This run uses the ASAP7 PDK with modified .lib files. The gates' delay, capacitance and power values were changed, so the results differ from those of the original ASAP7. The other PDK files (.lef, .gds, wire RC) are unchanged.

==> src/rtl/arb_weight_credit_tracker_pkg.sv <==
// arb_weight_credit_tracker_pkg: shared state encoding and packing helpers for the weighted arbiter.
// Contents: state_e (S_LOAD/S_ACTIVE), P_WEIGHT_W_DEF, slice_hi() giving the top index of
// requester n's field inside a [0:N*W-1] packed vector.
package arb_weight_credit_tracker_pkg;
  localparam int unsigned P_WEIGHT_W_DEF = 2;
  typedef enum logic {S_LOAD = 1'b0, S_ACTIVE = 1'b1} state_e;
  function automatic int unsigned slice_hi(input int unsigned n, input int unsigned w);
    return (n + 1) * w - 1;
  endfunction
endpackage

==> src/rtl/arb_credit_counter.sv <==
// arb_credit_counter: W-bit saturating down-counter holding one requester's grant credit.
// Ports: clk_i/rst_i (async active-high), load_i + load_val_i reload the credit (load wins),
// dec_i consumes one credit unless already 0, credit_o current count, remain_o = credit != 0.
module arb_credit_counter #(
  parameter int unsigned W = 2
) (
  input  logic         clk_i,
  input  logic         rst_i,
  input  logic         load_i,
  input  logic [W-1:0] load_val_i,
  input  logic         dec_i,
  output logic [W-1:0] credit_o,
  output logic         remain_o
);
  logic [W-1:0] credit_q, credit_d;
  always_comb begin
    credit_d = load_i ? load_val_i : (dec_i && credit_q != '0) ? credit_q - W'(1) : credit_q;
  end
  always_ff @(posedge clk_i or posedge rst_i) begin
    if (rst_i) credit_q <= '0;
    else       credit_q <= credit_d;
  end
  assign credit_o = credit_q;
  assign remain_o = credit_q != '0;
endmodule

==> src/rtl/arb_weight_credit_tracker.sv <==
// arb_weight_credit_tracker: per-requester grant credit bookkeeping for a weighted round-robin arbiter.
// Ports: ACLK_i/ARESET_i (async active-high); req_weight_i packed weights [0:N*W-1], requester n at
// bits ((n+1)*W-1)-:W; req_i requests; grant_i one-hot grant; grant_accept_i handshake done;
// round_comp_i round complete; req_weight_remain_o credit!=0 flags; eligible_o grantable requests;
// round_start_o pulse when fresh credits are active; credit_o packed credits (same layout as weights).
// Build option: define ARB_WORK_CONSERVING_EN to present all requests as eligible in the
// exhaustion cycle instead of inserting a one-cycle arbitration bubble.
module arb_weight_credit_tracker
  import arb_weight_credit_tracker_pkg::*;
#(
  parameter int unsigned P_REQUESTER_NUM = 3,
  parameter int unsigned P_WEIGHT_W      = P_WEIGHT_W_DEF
) (
  input  logic                                ACLK_i,
  input  logic                                ARESET_i,
  input  logic [0:P_REQUESTER_NUM*P_WEIGHT_W-1] req_weight_i,
  input  logic [P_REQUESTER_NUM-1:0]          req_i,
  input  logic [P_REQUESTER_NUM-1:0]          grant_i,
  input  logic                                grant_accept_i,
  input  logic                                round_comp_i,
  output logic [P_REQUESTER_NUM-1:0]          req_weight_remain_o,
  output logic [P_REQUESTER_NUM-1:0]          eligible_o,
  output logic                                round_start_o,
  output logic [0:P_REQUESTER_NUM*P_WEIGHT_W-1] credit_o
);
  state_e                       state_q, state_d;
  logic [P_REQUESTER_NUM-1:0]   remain, dec;
  logic                         exhaust, reload, load, round_start_q, round_start_d;
  always_comb begin
    exhaust       = (state_q == S_ACTIVE) && (|req_i) && !(|(req_i & remain));
    reload        = (state_q == S_ACTIVE) && (round_comp_i || exhaust);
    load          = (state_q == S_LOAD) || reload;
    state_d       = (state_q == S_LOAD) ? S_ACTIVE : state_q;
    round_start_d = load;
    // only the lowest set grant bit is charged; a reload overrides it inside the counter
    dec           = grant_accept_i ? (grant_i & (-grant_i)) : '0;
  end
  always_ff @(posedge ACLK_i or posedge ARESET_i) begin
    if (ARESET_i) begin
      state_q       <= S_LOAD;
      round_start_q <= 1'b0;
    end else begin
      state_q       <= state_d;
      round_start_q <= round_start_d;
    end
  end
  for (genvar i = 0; i < P_REQUESTER_NUM; i++) begin : g_cc
    arb_credit_counter #(.W(P_WEIGHT_W)) u_cc (
      .clk_i      (ACLK_i),
      .rst_i      (ARESET_i),
      .load_i     (load),
      .load_val_i (req_weight_i[slice_hi(i, P_WEIGHT_W) -: P_WEIGHT_W]),
      .dec_i      (dec[i]),
      .credit_o   (credit_o[slice_hi(i, P_WEIGHT_W) -: P_WEIGHT_W]),
      .remain_o   (remain[i])
    );
  end
  assign req_weight_remain_o = remain;
  assign round_start_o       = round_start_q;
`ifdef ARB_WORK_CONSERVING_EN
  assign eligible_o = exhaust ? req_i : (req_i & remain);
`else
  assign eligible_o = exhaust ? '0 : (req_i & remain);
`endif
endmodule
==> config.mk <==
export PLATFORM = asap7
export DESIGN_NAME = arb_weight_credit_tracker
export DESIGN_NICKNAME = d
export VERILOG_FILES = /design/src/rtl/arb_weight_credit_tracker_pkg.sv /design/src/rtl/arb_credit_counter.sv /design/src/rtl/arb_weight_credit_tracker.sv
export SDC_FILE = /design/constraint.sdc
export NUM_CORES = 1
export LEC_CHECK = 0
export ABC_AREA = 1
export BUFFER_PORTS_ARGS = -buffer_cell BUFx3_ASAP7_75t_R
export CORE_MARGIN = 1
export CORE_UTILIZATION = 47
export CORNER = WC
export DETAILED_ROUTE_END_ITERATION = 6
export GPL_ROUTABILITY_DRIVEN = 1
export PLACE_DENSITY = 0.78
export SLEW_MARGIN = 40
export SYNTH_ARGS = -nofsm -noshare
export SYNTH_HDL_FRONTEND = slang
export SYNTH_SLANG_ARGS = --single-unit
export TNS_END_PERCENT = 20
export WC_NLDM_LIB_FILES = /design/modified/asap7sc7p5t_AO_RVT_SS_nldm_211120.lib /design/modified/asap7sc7p5t_INVBUF_RVT_SS_nldm_220122.lib /design/modified/asap7sc7p5t_OA_RVT_SS_nldm_211120.lib /design/modified/asap7sc7p5t_SIMPLE_RVT_SS_nldm_211120.lib /design/modified/asap7sc7p5t_SEQ_RVT_SS_nldm_220123.lib
==> constraint.sdc <==
# times in ps, capacitances in fF
create_clock -name ACLK_i -period 370 [get_ports ACLK_i]
set_input_delay 74 -clock ACLK_i [delete_from_list [all_inputs] [get_ports ACLK_i]]
set_output_delay 74 -clock ACLK_i [all_outputs]
set_load 0.5 [all_outputs]
==> asap7_excerpts/config.mk <==
# Some lines of asap7/config.mk
# The design's config.mk overrides what is set with ?=.
export DONT_USE_CELLS          = *x1p*_ASAP7* *xp*_ASAP7*
export DONT_USE_CELLS          += SDF* ICG*
export IO_PLACER_H             ?= M4
export IO_PLACER_V             ?= M5
export PLACE_DENSITY ?= 0.60
export MIN_ROUTING_LAYER       ?= M2
export MIN_CLK_ROUTING_LAYER   ?= M4
export MAX_ROUTING_LAYER       ?= M7
==> asap7_excerpts/tech.lef <==
# Some lines of asap7/lef/asap7_tech_1x_201209.lef
LAYER M2
  TYPE ROUTING ;
  DIRECTION HORIZONTAL ;
  WIDTH 0.018 ;
  PITCH 0.045 0.036 ;
END M2
LAYER M3
  TYPE ROUTING ;
  DIRECTION VERTICAL ;
  PITCH 0.036 ;
  WIDTH 0.018 ;
END M3
LAYER M4
  TYPE ROUTING ;
  DIRECTION HORIZONTAL ;
  PITCH 0.048 ;
  WIDTH 0.024 ;
END M4
LAYER M5
  TYPE ROUTING ;
  DIRECTION VERTICAL ;
  PITCH 0.048 ;
  WIDTH 0.024 ;
END M5
LAYER M6
  TYPE ROUTING ;
  DIRECTION HORIZONTAL ;
  PITCH 0.064 ;
  WIDTH 0.032 ;
END M6
LAYER M7
  TYPE ROUTING ;
  DIRECTION VERTICAL ;
  PITCH 0.064 ;
  WIDTH 0.032 ;
  TYPE ROUTING ;
  DIRECTION VERTICAL ;
END M7
# Some lines of asap7/lef/asap7sc7p5t_28_R_1x_220121a.lef
SITE asap7sc7p5t
  CLASS CORE ;
  SIZE 0.054 BY 0.270 ;
END asap7sc7p5t
==> asap7_excerpts/setRC.tcl <==
# Some lines of asap7/setRC.tcl
# Resistance in kohm and capacitance in fF, per um of wire. Final timing uses extracted values instead.
set_layer_rc -layer M2 -resistance 4.62311E-02 -capacitance 1.84542E-01
set_layer_rc -layer M3 -resistance 3.63251E-02 -capacitance 1.53955E-01
set_layer_rc -layer M4 -resistance 2.03083E-02 -capacitance 1.89434E-01
set_layer_rc -layer M5 -resistance 1.93005E-02 -capacitance 1.71593E-01
set_layer_rc -layer M6 -resistance 1.18619E-02 -capacitance 1.76146E-01
set_layer_rc -layer M7 -resistance 1.25311E-02 -capacitance 1.47030E-01
set_wire_rc -signal -resistance 3.23151E-02 -capacitance 1.73323E-01
set_wire_rc -clock -resistance 5.13971E-02 -capacitance 1.44549E-01
==> asap7_excerpts/modified/cells.lib <==
/* Modified .lib (not the original ASAP7 values) */
/* Excerpt of the modified library that the flow read. Cells: for some kinds of gate, the type with
   the most instances after synthesis of the first run. It also covers part of the worst setup path
   after synthesis of the first run. Delay tables are given for some arcs of that path, cut to the
   rows and columns near its slews and loads. Further tables are examples, with their first few
   index points only. All files have the units and conditions of the first. Everything else is left
   out. */
/* /design/modified/asap7sc7p5t_INVBUF_RVT_SS_nldm_220122.lib (modified) */
library (asap7sc7p5t_INVBUF_RVT_SS_nldm_211120) {
  delay_model : table_lookup;
  capacitive_load_unit (1,ff);
  leakage_power_unit : "1pW";
  time_unit : "1ps";
  voltage_unit : "1V";
  input_threshold_pct_fall : 50;
  input_threshold_pct_rise : 50;
  nom_voltage : 0.63;
  output_threshold_pct_fall : 50;
  output_threshold_pct_rise : 50;
  slew_lower_threshold_pct_fall : 10;
  slew_lower_threshold_pct_rise : 10;
  slew_upper_threshold_pct_fall : 90;
  slew_upper_threshold_pct_rise : 90;
  lu_table_template (delay_template_7x7_x1) {
    variable_1 : input_net_transition;
    variable_2 : total_output_net_capacitance;
  }
  cell (BUFx12f_ASAP7_75t_R) {
    area : 0.26244;
    pin (Y) {
      direction : output;
      function : "A";
      timing () {
        related_pin : "A";
        timing_sense : positive_unate;
        timing_type : combinational;
        cell_rise (delay_template_7x7_x1) {
          index_1 ("40, 80, 160");
          index_2 ("5.76, 11.52");
          values ( \
            "46.13, 51.659", \
            "58.9582, 64.6519", \
            "76.9348, 83.1065" \
          );
        }
      }
    }
    pin (A) {
      direction : input;
      capacitance : 2.17579;
    }
  }
  cell (BUFx2_ASAP7_75t_R) {
    area : 0.0729;
    leakage_power () {
      value : 1376.71;
    }
    pin (Y) {
      direction : output;
      function : "A";
    }
    pin (A) {
      direction : input;
      capacitance : 0.5065;
    }
  }
  cell (INVx1_ASAP7_75t_R) {
    area : 0.04374;
    leakage_power () {
      value : 268.72;
    }
    pin (Y) {
      direction : output;
      function : "!A";
    }
    pin (A) {
      direction : input;
      capacitance : 0.567191;
    }
  }
  cell (INVx4_ASAP7_75t_R) {
    area : 0.08748;
    pin (Y) {
      direction : output;
      function : "!A";
      timing () {
        related_pin : "A";
        timing_sense : negative_unate;
        timing_type : combinational;
        cell_fall (delay_template_7x7_x1) {
          index_1 ("20, 40, 80, 160");
          index_2 ("2.88, 5.76");
          values ( \
            "16.9555, 22.4379", \
            "22.8473, 30.572", \
            "30.8148, 41.5649", \
            "41.4424, 56.3767" \
          );
        }
      }
    }
    pin (A) {
      direction : input;
      capacitance : 2.12752;
    }
  }
}
/* /design/modified/asap7sc7p5t_OA_RVT_SS_nldm_211120.lib (modified) */
library (asap7sc7p5t_OA_RVT_SS_nldm_211120) {
  lu_table_template (delay_template_7x7_x1) {
    variable_1 : input_net_transition;
    variable_2 : total_output_net_capacitance;
  }
  power_lut_template (power_template_7x7_x1) {
    variable_1 : input_transition_time;
    variable_2 : total_output_net_capacitance;
  }
  cell (OAI21x1_ASAP7_75t_R) {
    area : 0.11664;
    leakage_power () {
      value : 897.329;
    }
    pin (Y) {
      direction : output;
      function : "(!A1 * !A2) + (!B)";
      timing () {
        related_pin : "A2";
        timing_sense : negative_unate;
        timing_type : combinational;
        cell_rise (delay_template_7x7_x1) {
          index_1 ("5, 10, 20, 40");
          index_2 ("2.88, 5.76");
          values ( \
            "23.906, 39.0674", \
            "25.0634, 40.2306", \
            "27.157, 42.4018", \
            "31.4341, 46.5993" \
          );
        }
      }
      internal_power () {
        related_pin : "B";
        when : "(!A1 * A2)";
        rise_power (power_template_7x7_x1) {
          index_1 ("5, 10, 20");
          index_2 ("0.72, 1.44");
          values ( \
            "0.309772, 0.313648", \
            "0.304266, 0.308134", \
            "0.296841, 0.302051" \
          );
        }
      }
    }
    pin (A1) {
      direction : input;
      capacitance : 1.02824;
    }
    pin (A2) {
      direction : input;
      capacitance : 0.874367;
    }
    pin (B) {
      direction : input;
      capacitance : 1.16756;
    }
  }
}
/* /design/modified/asap7sc7p5t_SIMPLE_RVT_SS_nldm_211120.lib (modified) */
library (asap7sc7p5t_SIMPLE_RVT_SS_nldm_211120) {
  lu_table_template (delay_template_7x7_x1) {
    variable_1 : input_net_transition;
    variable_2 : total_output_net_capacitance;
  }
  power_lut_template (power_template_7x7_x1) {
    variable_1 : input_transition_time;
    variable_2 : total_output_net_capacitance;
  }
  cell (NAND2x1_ASAP7_75t_R) {
    area : 0.08748;
    leakage_power () {
      value : 428.358;
    }
    pin (Y) {
      direction : output;
      function : "(!A) + (!B)";
      timing () {
        related_pin : "B";
        timing_sense : negative_unate;
        timing_type : combinational;
        cell_fall (delay_template_7x7_x1) {
          index_1 ("20, 40, 80");
          index_2 ("0.72, 1.44");
          values ( \
            "12.8332, 16.2819", \
            "16.5649, 21.3008", \
            "21.2042, 27.7008" \
          );
        }
      }
      internal_power () {
        related_pin : "B";
        rise_power (power_template_7x7_x1) {
          index_1 ("5, 10, 20");
          index_2 ("0.72, 1.44, 2.88");
          values ( \
            "0.126964, 0.130935, 0.133824", \
            "0.121749, 0.126722, 0.130166", \
            "0.1177, 0.120383, 0.125403" \
          );
        }
      }
    }
    pin (A) {
      direction : input;
      capacitance : 0.850907;
    }
    pin (B) {
      direction : input;
      capacitance : 0.850488;
    }
  }
  cell (NOR2x1_ASAP7_75t_R) {
    area : 0.08748;
    leakage_power () {
      value : 797.993;
    }
    pin (Y) {
      direction : output;
      function : "(!A * !B)";
      timing () {
        related_pin : "A";
        timing_sense : negative_unate;
        timing_type : combinational;
        cell_rise (delay_template_7x7_x1) {
          index_1 ("5, 10");
          index_2 ("0.72, 1.44");
          values ( \
            "17.152, 22.8716", \
            "19.1595, 24.9215" \
          );
        }
      }
    }
    pin (A) {
      direction : input;
      capacitance : 1.06243;
    }
    pin (B) {
      direction : input;
      capacitance : 1.07989;
    }
  }
  cell (OR3x1_ASAP7_75t_R) {
    area : 0.08748;
    leakage_power () {
      value : 612.887;
    }
    pin (Y) {
      direction : output;
      function : "(A) + (B) + (C)";
      timing () {
        related_pin : "A";
        timing_sense : positive_unate;
        timing_type : combinational;
        cell_rise (delay_template_7x7_x1) {
          index_1 ("5, 10, 20");
          index_2 ("0.72, 1.44, 2.88");
          values ( \
            "21.5609, 27.023, 37.4896", \
            "23.5155, 29.0045, 39.5204", \
            "27.4136, 32.8735, 43.2699" \
          );
        }
      }
    }
    pin (A) {
      direction : input;
      capacitance : 0.719424;
    }
    pin (B) {
      direction : input;
      capacitance : 0.669283;
    }
    pin (C) {
      direction : input;
      capacitance : 0.669965;
    }
  }
  cell (TIEHIx1_ASAP7_75t_R) {
    area : 0.04374;
    leakage_power () {
      value : 0.654542;
    }
    pin (H) {
      direction : output;
      function : "1";
    }
  }
}
/* /design/modified/asap7sc7p5t_SEQ_RVT_SS_nldm_220123.lib (modified) */
library (asap7sc7p5t_SEQ_RVT_SS_nldm_220123) {
  lu_table_template (delay_template_7x7) {
    variable_1 : input_net_transition;
    variable_2 : total_output_net_capacitance;
  }
  power_lut_template (passive_power_template_7x1) {
    variable_1 : input_transition_time;
  }
  cell (DFFASRHQNx1_ASAP7_75t_R) {
    area : 0.37908;
    leakage_power () {
      value : 1441.58;
    }
    pin (QN) {
      direction : output;
      function : "IQN";
      timing () {
        related_pin : "CLK";
        timing_sense : non_unate;
        timing_type : rising_edge;
        cell_rise (delay_template_7x7) {
          index_1 ("5, 10");
          index_2 ("1.44, 2.88, 5.76");
          values ( \
            "91.0607, 105.757, 130.08", \
            "93.0845, 107.776, 132.098" \
          );
        }
      }
    }
    pin (CLK) {
      direction : input;
      capacitance : 0.429642;
      internal_power () {
        when : "(!D * !RESETN * !SETN * !QN)";
        rise_power (passive_power_template_7x1) {
          index_1 ("5, 10");
          values ( \
            "0.23774, 0.23598" \
          );
        }
      }
    }
    pin (D) {
      direction : input;
      capacitance : 0.522533;
    }
    pin (RESETN) {
      direction : input;
      capacitance : 0.696985;
    }
    pin (SETN) {
      direction : input;
      capacitance : 1.01615;
    }
    ff (IQN,IQNN) {
      clear : "!SETN";
      clocked_on : "CLK";
      next_state : "!D";
      preset : "!RESETN";
    }
  }
}
Results with the modified .lib:
Use of the excerpt's cells after synthesis of the first run.
Cells by type: NAND2x1 (count 21, area 1.837 µm²); INVx1 (count 18, area 0.787 µm²); OAI21x1 (count 9, area 1.050 µm²); DFFASRHQNx1 (count 8, area 3.033 µm²); BUFx2 (count 3, area 0.219 µm²); OR3x1 (count 2, area 0.175 µm²); BUFx12f (count 1, area 0.262 µm²); INVx4 (count 1, area 0.087 µm²); NOR2x1 (count 1, area 0.087 µm²); TIEHIx1 (count 1, area 0.044 µm²); types not in the excerpt (4) (count 8, area 0.991 µm²); all cells (count 73, area 8.573 µm²).

Worst setup path after synthesis of the first run, arc by arc. OpenSTA, ideal clock, no wires.

Path kind: reg-to-reg. Launch clock arrival: 0.0 ps.

Arcs: DFFASRHQNx1 (pins CLK to QN, transitions rise to rise, input transition 0.0 ps, fanout 3, load 3.64 fF, arc delay 110.1 ps); INVx4 (pins A to Y, transitions rise to fall, input transition 78.9 ps, fanout 3, load 2.34 fF, arc delay 28.6 ps); OAI21x1 (pins A1 to Y, transitions fall to rise, input transition 30.8 ps, fanout 2, load 1.73 fF, arc delay 24.5 ps); OAI21x1 (pins B to Y, transitions rise to fall, input transition 33.0 ps, fanout 1, load 0.87 fF, arc delay 16.9 ps); OAI21x1 (pins A2 to Y, transitions fall to rise, input transition 17.8 ps, fanout 4, load 4.73 fF, arc delay 36.5 ps); BUFx12f (pins A to Y, transitions rise to rise, input transition 64.4 ps, fanout 10, load 8.20 fF, arc delay 56.3 ps); NAND2x1 (pins B to Y, transitions rise to fall, input transition 26.4 ps, fanout 1, load 1.17 fF, arc delay 16.4 ps); OAI21x1 (pins B to Y, transitions fall to rise, input transition 18.2 ps, fanout 1, load 0.52 fF, arc delay 9.8 ps).

Data arrival time: 299.1 ps. Required time: 331.2 ps. Path slack: 32.1 ps.

Results with the modified .lib:
==> results.py, run 1 <==
metrics = {
    "cells_and_area": {
        "final_net_count": 131,
        "antenna_cells": 0,
        "syn_to_final_growth_pct": 45.4,
        "fillers": 111,
        "ff_latch_area_um2": 3.03,
        "multi_input_area_um2": 4.13,
        "drive_gt1_share_pct": 42.5,
    },
    "setup_path": {
        "cp_top_family": "flip-flops",
        "r2r_slack_ps": 18,
        "cp_cell_sequence": "INVx4, OAI21x1, INVx2, BUFx3",
        "cp_num_buf_inv": 3,
        "critPathMaxFanout": 3,
        "arrival_ps": 313,
        "cp.required_ps": 296,
        "cp_num_cells": 4,
        "endpoint_kind": "output pin",
        "cpPeakStageDelay_ps": 122,
        "crit_slowest_cell": "DFFASRHQNx1",
        "r2r-end": "g_cc[1].u_cc.credit_o[0]$_DFFE_PP0P_",
        "cp-start-kind": "flop",
        "cp-endpoint": "eligible_o[0]",
        "crit_type": "flop to output pin",
        "r2r_cells": 6,
        "crit_start": "g_cc[0].u_cc.credit_o[1]$_DFFE_PP0P_",
        "r2r-start": "g_cc[0].u_cc.credit_o[1]$_DFFE_PP0P_",
    },
    "sta": {
        "finClkSkew_ps": 4.70,
        "setup_slack_ps": -17.2,
        "timing.final.crit_period_ps": 387,
        "tightest_slew_ps": 152,
        "relSlewSlack_pct": 52.6,
        "timing.fmax_ghz": 2.58,
        "timing.final.crit_share_pct": 105,
        "slew_violations": 0,
        "grt_setup_unrepaired": "yes",
        "finalHoldViolCount": 0,
        "setup_violations": 7,
        "hold_slack_ps": 23.2,
        "tns_ps": -74.2,
    },
    "yosys": {
        "syn_area_per_cell_um2": 0.117,
        "yosys-top-cells-count": "NAND2x1, INVx1, OAI21x1",
        "synth_area_um2": 8.57,
        "synth_seq_cells": 8,
        "synth_area_leaders": "DFFASRHQNx1, NAND2x1, OAI21x1",
        "synth_comb_area_leader": "simple AND/OR/NAND/NOR gates",
        "async_reset_ff_share_pct": 100,
        "yosys.area_share.simple_pct": 31.6,
        "synthXorXnorAreaFrac_pct": 0,
        "yosysSeqAreaShare_pct": 35.4,
        "yosysTopAreaCell": "DFFASRHQNx1",
        "yosysMostFrequentCell": "NAND2x1",
        "yosysWarnings": 1,
        "synth_flop_cell": "DFFASRHQNx1",
        "synthAdderAreaFrac_pct": 0,
        "synth_compound_area_share_pct": 15.8,
        "synth_top_area_share_pct": 35.4,
        "syn_inst": 73,
        "synthDistinctLibCells": 14,
    },
    "worst_hold_path": {
        "hp-class": "input port to flop",
    },
    "detailed_routing": {
        "wl_per_cell_um": 1.08,
        "via_count": 689,
        "drc": 0,
        "firstDrtPassIters": 1,
        "drtIter0Drc": 0,
        "vias_per_cell": 4.82,
        "drt_wl_total_um": 155,
        "final_antenna_net_count": 0,
    },
    "global_routing": {
        "overflow": 0,
        "grt_max_degree": 14,
        "grt_pass1_vias": 661,
        "grt_util_all_layers_pct": 5.14,
        "grt_first_pass_wirelength_um": 255,
    },
    "power": {
        "p_int_uw": 37.3,
        "swShare_pct": 33.1,
        "ir_drop_v": 0.00144,
        "power.share.combinational_pct": 37.8,
        "p_leak_uw": 0.0617,
        "clkPwrFrac_pct": 21.8,
        "power_density_nw_per_um2": 4480,
        "p_switching_uw": 18.5,
        "pwr-share-seq_pct": 40.4,
    },
    "run": {
        "cap_violations": 0,
    },
    "cts": {
        "clock_path_buffers": 2,
        "h-tree-depth": 1,
        "ctsHoldBuffers": 0,
        "cts_tree": "built",
        "cts.sinks": 8,
        "root_buffer": "BUFx2",
        "path_clk_slew_ps": 32,
        "clk_latency_ps": 79,
        "cts_buffers": 3,
    },
    "floorplan": {
        "rows": 15,
        "initial_core_util_pct": 50.3,
        "coreArea_um2": 17.1,
        "ios": 29,
        "die_y_um": 6.27,
        "dieArea_um2": 39.3,
        "die_w_um": 6.27,
    },
    "place": {
        "finalWeightedCongestion": 0.480,
        "dp_hpwl_um": 135,
        "io_buffers": 28,
    },
    "status": {
        "violations": "setup timing",
        "status": "finished, violations left",
    },
}
## sequential cells by signal (all words and copies together), names as in the netlist
signal              cells
g_cc.u_cc.credit_o      6
state_q                 1
round_start_o           1
## area by class of cell
class	count	area share [%]
clock buffer	3	1.75
multi-input combinational	40	33.1
tie	9	3.16
sequential	8	24.3
tap	30	7.02
timing repair buffer	33	22.6
inverter	20	8.07
## routing by layer
| metal | routed length [µm] | global-route usage [%] | up-vias | part of all wire, % |
|---|---|---|---|---|
| M1 | - | - | 281 | - |
| M2 | 55 | 10.8 | 346 | 35 |
| M3 | 73 | 9.22 | 45 | 47 |
| M4 | 14 | 1.86 | 17 | 9.0 |
| M5 | 11 | 3.58 | 0 | 7.1 |
| M6 | 0 | 0 | 0 | 0 |
| M7 | 0 | 0 | - | 0 |
## worst min-delay path by stage
stage | startpoint | to | slack (ps) | cells past startpoint
2_1_floorplan | req_weight_i[0] | g_cc[0].u_cc.credit_o[1]$_DFFE_PP0P_ | 78 | 2
4_1_cts | req_weight_i[2] | g_cc[1].u_cc.credit_o[1]$_DFFE_PP0P_ | 23 | 3
6_report | req_weight_i[2] | g_cc[1].u_cc.credit_o[1]$_DFFE_PP0P_ | 23 | 3
3_5_place_dp | req_weight_i[2] | g_cc[1].u_cc.credit_o[1]$_DFFE_PP0P_ | 114 | 3
3_3_place_gp | req_weight_i[2] | g_cc[1].u_cc.credit_o[1]$_DFFE_PP0P_ | 113 | 3
5_1_grt | req_weight_i[3] | g_cc[1].u_cc.credit_o[0]$_DFFE_PP0P_ | 18 | 3
## cells in the final DEF, fill, tap and decap left out, drive strengths merged
| cell | Yosys | routed |
|---|---|---|
| BUF | 4 | 36 |
| DFFASRHQN | 8 | 8 |
| INV | 20 | 20 |
| NAND2 | 23 | 23 |
| NAND3 | 2 | 2 |
| NOR2 | 1 | 1 |
| OA21 | 3 | 3 |
| OAI21 | 9 | 9 |
| OR3 | 2 | 2 |
| TIEHI | 1 | 9 |
## cells by family (layout without fill, tap and decap cells)
family / count (synthesis) / in the layout
other: 1 / 9
AOI/OAI and AO/OA: 12 / 12
DFF: 8 / 8
buffers and inverters: 24 / 56
and+or+nand+nor: 28 / 28
## power groups by stage
stage          Sequential (µW)  Clock (µW)  Combinational [µW]
3_3_place_gp              23.0           0                19.5
3_5_place_dp              23.1           0                19.6
6_report                  22.6        12.2                21.1
5_1_grt                   22.6        13.3                22.3
4_1_cts                   22.6        12.4                20.4
2_1_floorplan             22.9           0                12.6
## through the flow
| step | cells | setup slack, ps | util, % | total power, µW | instance area (µm²) |
|---|---|---|---|---|---|
| 6_report | 143 | -17.2 | 73.1 | 55.8 | 12.5 |
| 3_5_place_dp | 135 | 17.8 | 69.0 | 42.7 | 11.8 |
| 2_1_floorplan | 81 | 32.1 | - | 35.5 | 8.92 |
| 3_3_place_gp | 135 | 22.8 | 69.0 | 42.5 | 11.8 |
| 4_1_cts | 140 | -20.4 | 71.6 | 55.4 | 12.2 |
| 5_1_grt | 143 | -29.0 | 73.1 | 58.3 | 12.5 |
## worst register-to-register path, stage by stage (launching register included)
cell and delay (ps):
DFFASRHQNx1 122, INVx4 29, OAI21x1 27, OAI21x1 19
OAI21x1 73, NAND2x1 34, OAI21x1 14
## timing repair
action / CTS / global route
setup buffers: 2 / 3
cloned: 0 / 0
setup endpoints to repair: 6 / 8
resized for setup: 3 / 2
pin swaps: 3 / 0
(Power assumes the default switching activity.)
==> inputs of run 2 (changes only) <==
--- a/config.mk
+++ b/config.mk
@@ -13,6 +13,8 @@
 export DETAILED_ROUTE_END_ITERATION = 6
 export GPL_ROUTABILITY_DRIVEN = 1
 export PLACE_DENSITY = 0.78
+export RECOVER_POWER = 100
+export SKIP_LAST_GASP = 1
 export SLEW_MARGIN = 40
 export SYNTH_ARGS = -nofsm -noshare
 export SYNTH_HDL_FRONTEND = slang
Results with the modified .lib:
==> run 2 against run 1 <==
  * The flow still finishes with violations (setup timing)
  * Cell area increased by 0.12%
  * Count of clock-buffer cells in the layout unchanged
  * Power shrank 0.23%
  * Global-route usage hardly changed
  * Die area unchanged
  * Non-clock buffer count up 1
  * Critical path type unchanged
  * Largest cell class unchanged
  * Largest power group unchanged
==> results.py, run 2 (synthesis gave the netlist of run 1 again) <==
metrics = {
    "status": {
        "status": "finished, violations left",
        "violations": "setup timing",
    },
    "floorplan": {
        "die_w_um": 6.27,
        "die_y_um": 6.27,
        "dieArea_um2": 39.3,
        "coreArea_um2": 17.1,
        "ios": 29,
        "rows": 15,
        "initial_core_util_pct": 50.3,
    },
    "power": {
        "p_leak_uw": 0.0612,
        "power.share.combinational_pct": 37.8,
        "swShare_pct": 33.0,
        "clkPwrFrac_pct": 21.8,
        "p_int_uw": 37.3,
        "p_switching_uw": 18.4,
        "power_density_nw_per_um2": 4460,
        "ir_drop_v": 0.00145,
        "pwr-share-seq_pct": 40.4,
    },
    "cells_and_area": {
        "fillers": 112,
        "layout_commonest_cell": "BUFx3",
        "syn_to_final_growth_pct": 45.6,
        "drive_gt1_share_pct": 42.1,
        "final_core_util_pct": 73.2,
        "final_net_count": 132,
        "antenna_cells": 0,
        "largest_reg_flops": 6,
        "layout_common_cells": "BUFx3, NAND2x1, INVx1",
    },
    "sta": {
        "relSlewSlack_pct": 52.5,
        "timing.fmax_ghz": 2.58,
        "setup_slack_ps": -16.9,
        "setup_violations": 7,
        "slew_violations": 0,
        "timing.final.crit_period_ps": 387,
        "timing.final.crit_share_pct": 105,
        "finalHoldViolCount": 0,
        "grt_setup_unrepaired": "yes",
        "tightest_slew_ps": 152,
        "finClkSkew_ps": 4.54,
    },
    "cts": {
        "clk_latency_ps": 79,
        "ctsHoldBuffers": 0,
        "cts.sinks": 8,
        "root_buffer": "BUFx2",
        "clock_path_buffers": 2,
        "cts_buffers": 3,
        "h-tree-depth": 1,
        "cts_tree": "built",
        "path_clk_slew_ps": 32,
    },
    "setup_path": {
        "cp-start-kind": "flop",
        "cp_top_family": "flip-flops",
        "cp_num_buf_inv": 3,
        "r2r-end": "g_cc[2].u_cc.credit_o[1]$_DFFE_PP0P_",
        "endpoint_kind": "output pin",
        "r2r-start": "g_cc[0].u_cc.credit_o[1]$_DFFE_PP0P_",
        "r2r_cells": 6,
        "crit_type": "flop to output pin",
        "cp.required_ps": 296,
        "cpPeakStageDelay_ps": 123,
        "r2r_slack_ps": 18,
        "cp_cell_sequence": "INVx4, OAI21x1, INVx2, BUFx3",
        "arrival_ps": 313,
        "crit_slowest_cell": "DFFASRHQNx1",
        "critPathMaxFanout": 3,
    },
    "global_routing": {
        "overflow": 0,
        "grt_max_degree": 14,
        "grt_pass1_vias": 661,
        "grt_util_all_layers_pct": 5.12,
        "grt_first_pass_wirelength_um": 254,
    },
    "worst_hold_path": {
        "hp-class": "input port to flop",
        "holdPathStages": 3,
        "hold_end": "g_cc[1].u_cc.credit_o[1]$_DFFE_PP0P_",
        "hp-start": "req_weight_i[2]",
    },
    "detailed_routing": {
        "wl_per_cell_um": 1.06,
        "drt_wl_total_um": 153,
        "firstDrtPassIters": 2,
        "final_antenna_net_count": 0,
        "drc": 0,
        "vias_per_cell": 4.64,
        "drtIter0Drc": 4,
        "via_count": 668,
    },
    "place": {
        "dp_hpwl_um": 135,
        "finalWeightedCongestion": 0.480,
        "io_buffers": 28,
        "place_ws_ps": 17.8,
    },
    "run": {
        "cap_violations": 0,
    },
}
run 2: changes by cell type in the layout (fill, tap and decap cells not counted), sizes merged:
cell  delta
BUF      +1
run 2: power by group through the flow:
stage                     Clock (µW)  Sequential [µW]  Combinational (µW)
after floorplan                    0             22.9                12.6
after global placement             0             23.0                19.5
after detailed placement           0             23.1                19.6
after CTS                       12.4             22.6                20.1
after global routing            13.3             22.6                22.4
final                           12.1             22.5                21.1
run 2: layout make-up:
class / count / area, µm² / share of cell area, %
clock buffer: 3 / 0.219 / 1.75
inverter: 20 / 0.991 / 7.94
multi-input combinational: 40 / 4.13 / 33.1
sequential: 8 / 3.03 / 24.3
tap: 30 / 0.875 / 7.01
tie: 9 / 0.394 / 3.15
timing repair buffer: 34 / 2.84 / 22.8
run 2: how the worst max path moves through the flow:
stage | startpoint | endpoint | slack, ps | cells after the start
2_1_floorplan | g_cc[0].u_cc.credit_o[1]$_DFFE_PP0P_ | g_cc[0].u_cc.credit_o[1]$_DFFE_PP0P_ | 32 | 7
3_3_place_gp | g_cc[0].u_cc.credit_o[1]$_DFFE_PP0P_ | g_cc[2].u_cc.credit_o[1]$_DFFE_PP0P_ | 23 | 6
3_5_place_dp | g_cc[0].u_cc.credit_o[1]$_DFFE_PP0P_ | g_cc[2].u_cc.credit_o[1]$_DFFE_PP0P_ | 18 | 6
4_1_cts | g_cc[0].u_cc.credit_o[1]$_DFFE_PP0P_ | eligible_o[0] | -20 | 4
5_1_grt | g_cc[0].u_cc.credit_o[1]$_DFFE_PP0P_ | eligible_o[0] | -29 | 4
6_report | g_cc[0].u_cc.credit_o[1]$_DFFE_PP0P_ | eligible_o[0] | -17 | 4
run 2: worst reg2reg max path, stage delays in order, from the launching register on:
cell and delay, ps:
DFFASRHQNx1 123, INVx4 29, OAI21x1 27, OAI21x1 19, OAI21x1 73, NAND2x1 34
OAI21x1 14
run 2: repair_timing:
action / CTS / global route
setup endpoints to repair: 6 / 7
pin swaps: 3 / 1
resized for setup: 1 / 3
cloned: 0 / 0
endpoints found under the hold margin: 0 / 0
setup buffers: 2 / 4
run 2: routing by layer:
metal / routed length, µm / global-route usage [%]
M6: 0 / 0
M5: 10 / 3.58
M3: 73 / 9.22
M7: 0 / 0
M2: 55 / 10.7
M4: 13 / 1.86
run 2: through the flow:
step / hold slack (ps) / cells / cell area [µm²] / setup TNS, ps / total power, µW
2_1_floorplan: 77.8 / 81 / 8.92 / 0 / 35.5
6_report: 23.6 / 144 / 12.5 / -65.4 / 55.7
4_1_cts: 22.5 / 140 / 12.1 / -86.5 / 55.2
5_1_grt: 17.7 / 144 / 12.5 / -166 / 58.3
3_3_place_gp: 113 / 135 / 11.8 / 0 / 42.5
3_5_place_dp: 114 / 135 / 11.8 / 0 / 42.7
==> inputs of run 3 (changes only) <==
--- a/config.mk
+++ b/config.mk
@@ -7,7 +7,7 @@
 export LEC_CHECK = 0
 export ABC_AREA = 1
 export BUFFER_PORTS_ARGS = -buffer_cell BUFx3_ASAP7_75t_R
-export CORE_MARGIN = 1
+export CORE_MARGIN = 1.5
 export CORE_UTILIZATION = 47
 export CORNER = WC
 export DETAILED_ROUTE_END_ITERATION = 6
Results with the modified .lib:
==> run 3 against run 2 <==
  * The flow still finishes with violations (setup timing)
  * Final cell count is 3.5% lower
  * Non-clock buffer count decreased by 5
  * Combinational power shrank 6%
  * Critical path depth decreased by 1
  * Hold slack worse by 0.86 ps
  * Sequential power about the same
  * Critical path type unchanged
  * Largest power group unchanged
  * Highest routed layer unchanged
==> results.py, run 3 (synthesis gave the netlist of run 1 again) <==
metrics = {
    "setup_path": {
        "cp_common_cell": "BUFx3",
        "crit_start": "g_cc[0].u_cc.credit_o[1]$_DFFE_PP0P_",
        "critPathMaxFanout": 2,
        "cp.required_ps": 296,
        "cp_num_cells": 3,
        "cp_cell_sequence": "BUFx3, NAND2x1, BUFx3",
        "crit_slowest_cell": "DFFASRHQNx1",
        "cp_top_family": "flip-flops",
        "cp-start-kind": "flop",
        "r2r-start": "g_cc[2].u_cc.credit_o[0]$_DFFE_PP0P_",
        "r2r_cells": 6,
        "cp_num_buf_inv": 2,
        "crit_type": "flop to output pin",
        "cpPeakStageDelay_ps": 123,
        "arrival_ps": 321,
        "endpoint_kind": "output pin",
    },
    "global_routing": {
        "grt_pass1_vias": 637,
        "grt_first_pass_wirelength_um": 258,
        "overflow": 0,
        "grt_util_all_layers_pct": 4.05,
        "grt_max_degree": 14,
    },
    "sta": {
        "hold_slack_ps": 22.8,
        "setup_violations": 7,
        "relSlewSlack_pct": 51.5,
        "slew_violations": 0,
        "setup_slack_ps": -24.8,
        "finalHoldViolCount": 0,
        "timing.final.crit_period_ps": 395,
        "grt_setup_unrepaired": "yes",
        "finClkSkew_ps": 5.09,
        "timing.fmax_ghz": 2.53,
        "tightest_slew_ps": 155,
        "timing.final.crit_share_pct": 107,
    },
    "worst_hold_path": {
        "holdPathStages": 3,
        "hp-start": "req_weight_i[2]",
        "hp-class": "input port to flop",
    },
    "cts": {
        "cts_setup_buffers": 0,
        "cts_tree": "built",
        "clock_path_buffers": 2,
        "path_clk_slew_ps": 33,
        "root_buffer": "BUFx2",
        "cts.sinks": 8,
        "h-tree-depth": 1,
        "clk_latency_ps": 79,
        "ctsHoldBuffers": 0,
        "cts_buffers": 3,
    },
    "place": {
        "dp_hpwl_um": 146,
        "finalWeightedCongestion": 0.484,
        "place_area_um2": 11.8,
        "io_buffers": 28,
    },
    "detailed_routing": {
        "dr_wl_m3_um": 72,
        "via_count": 661,
        "drc": 0,
        "final_antenna_net_count": 0,
        "drt_wl_total_um": 164,
        "wl_per_cell_um": 1.18,
        "firstDrtPassIters": 2,
        "drtIter0Drc": 1,
        "vias_per_cell": 4.76,
        "wl_m2_um": 63,
        "dr_wl_m4_um": 18,
    },
    "floorplan": {
        "die_w_um": 7.27,
        "dieArea_um2": 52.9,
        "ios": 29,
        "rows": 15,
        "die_y_um": 7.27,
        "coreArea_um2": 17.1,
        "initial_core_util_pct": 50.3,
    },
    "power": {
        "power_density_nw_per_um2": 4530,
        "p_leak_uw": 0.0578,
        "ir_drop_v": 0.00111,
    },
    "status": {
        "status": "finished, violations left",
        "violations": "setup timing",
    },
    "cells_and_area": {
        "antenna_cells": 0,
        "syn_to_final_growth_pct": 40.6,
        "fillers": 104,
        "drive_gt1_share_pct": 36.7,
        "layout_commonest_cell": "BUFx3",
        "postLayoutCellArea_um2": 12.1,
        "layout_common_cells": "BUFx3, NAND2x1, INVx1",
        "largest_reg_flops": 6,
        "final_net_count": 127,
    },
    "run": {
        "cap_violations": 0,
    },
}
-- run 3: report_power, final --
group	switching, µW	internal [µW]	total, µW
Clock	6.46	5.87	12.3
Sequential	1.86	20.7	22.5
Combinational	9.84	9.93	19.8
Total	18.2	36.5	54.7
-- run 3: routing by layer --
| layer | global-route usage, % | vias to the layer above | share of wire (%) |
|---|---|---|---|
| M1 | - | 273 | - |
| M2 | 8.23 | 333 | 38 |
| M3 | 7.24 | 38 | 44 |
| M4 | 2.19 | 17 | 11 |
| M5 | 2.39 | 0 | 6.7 |
| M6 | 0 | 0 | 0 |
| M7 | 0 | - | 0 |
-- run 3: per-stage QoR --
step	setup TNS, ps	cells	total power, µW	util [%]	setup WS [ps]
after detailed placement	0	136	43.0	69.4	25.4
after global routing	-207	139	57.3	70.7	-35.3
after global placement	0	136	42.8	69.4	31.8
after floorplan	0	81	35.5	-	32.1
after CTS	-119	139	55.4	70.9	-27.5
final	-102	139	54.7	70.7	-24.8
-- run 3: what timing repair did --
item / CTS / global route
endpoints found under the setup margin: 7 / 9
pin swaps: 1 / 1
endpoints found under the hold margin: 0 / 0
gates resized for setup: 2 / 0
-- run 3: final cells by class --
type	instances	area, µm²	area share (%)
well taps	30	0.875	7.26
multi-input cells	40	4.07	33.7
inverters	20	0.962	7.98
flip-flops and latches	8	3.03	25.2
tie cells	9	0.394	3.26
repair buffers	29	2.51	20.8
clock buffers	3	0.219	1.81
-- run 3: worst paths after layout --
kind / endpoint / slack (ps)
min in group asynchronous: g_cc[0].u_cc.credit_o[1]$_DFFE_PP0P_ / 32
max in group asynchronous: g_cc[1].u_cc.credit_o[0]$_DFFE_PP0P_ / 301
min: g_cc[1].u_cc.credit_o[1]$_DFFE_PP0P_ / 23
min reg2reg: g_cc[1].u_cc.credit_o[1]$_DFFE_PP0P_ / 120
max: req_weight_remain_o[0] / -25
max reg2reg: g_cc[0].u_cc.credit_o[0]$_DFFE_PP0P_ / 23
-- run 3: worst reg2reg max path, delay by kind of cell, from the launching register on --
family,cells,stage delay (ps)
flip-flops,1,125
AO/OA/AOI/OAI,2,84
AND/OR/NAND/NOR,4,106
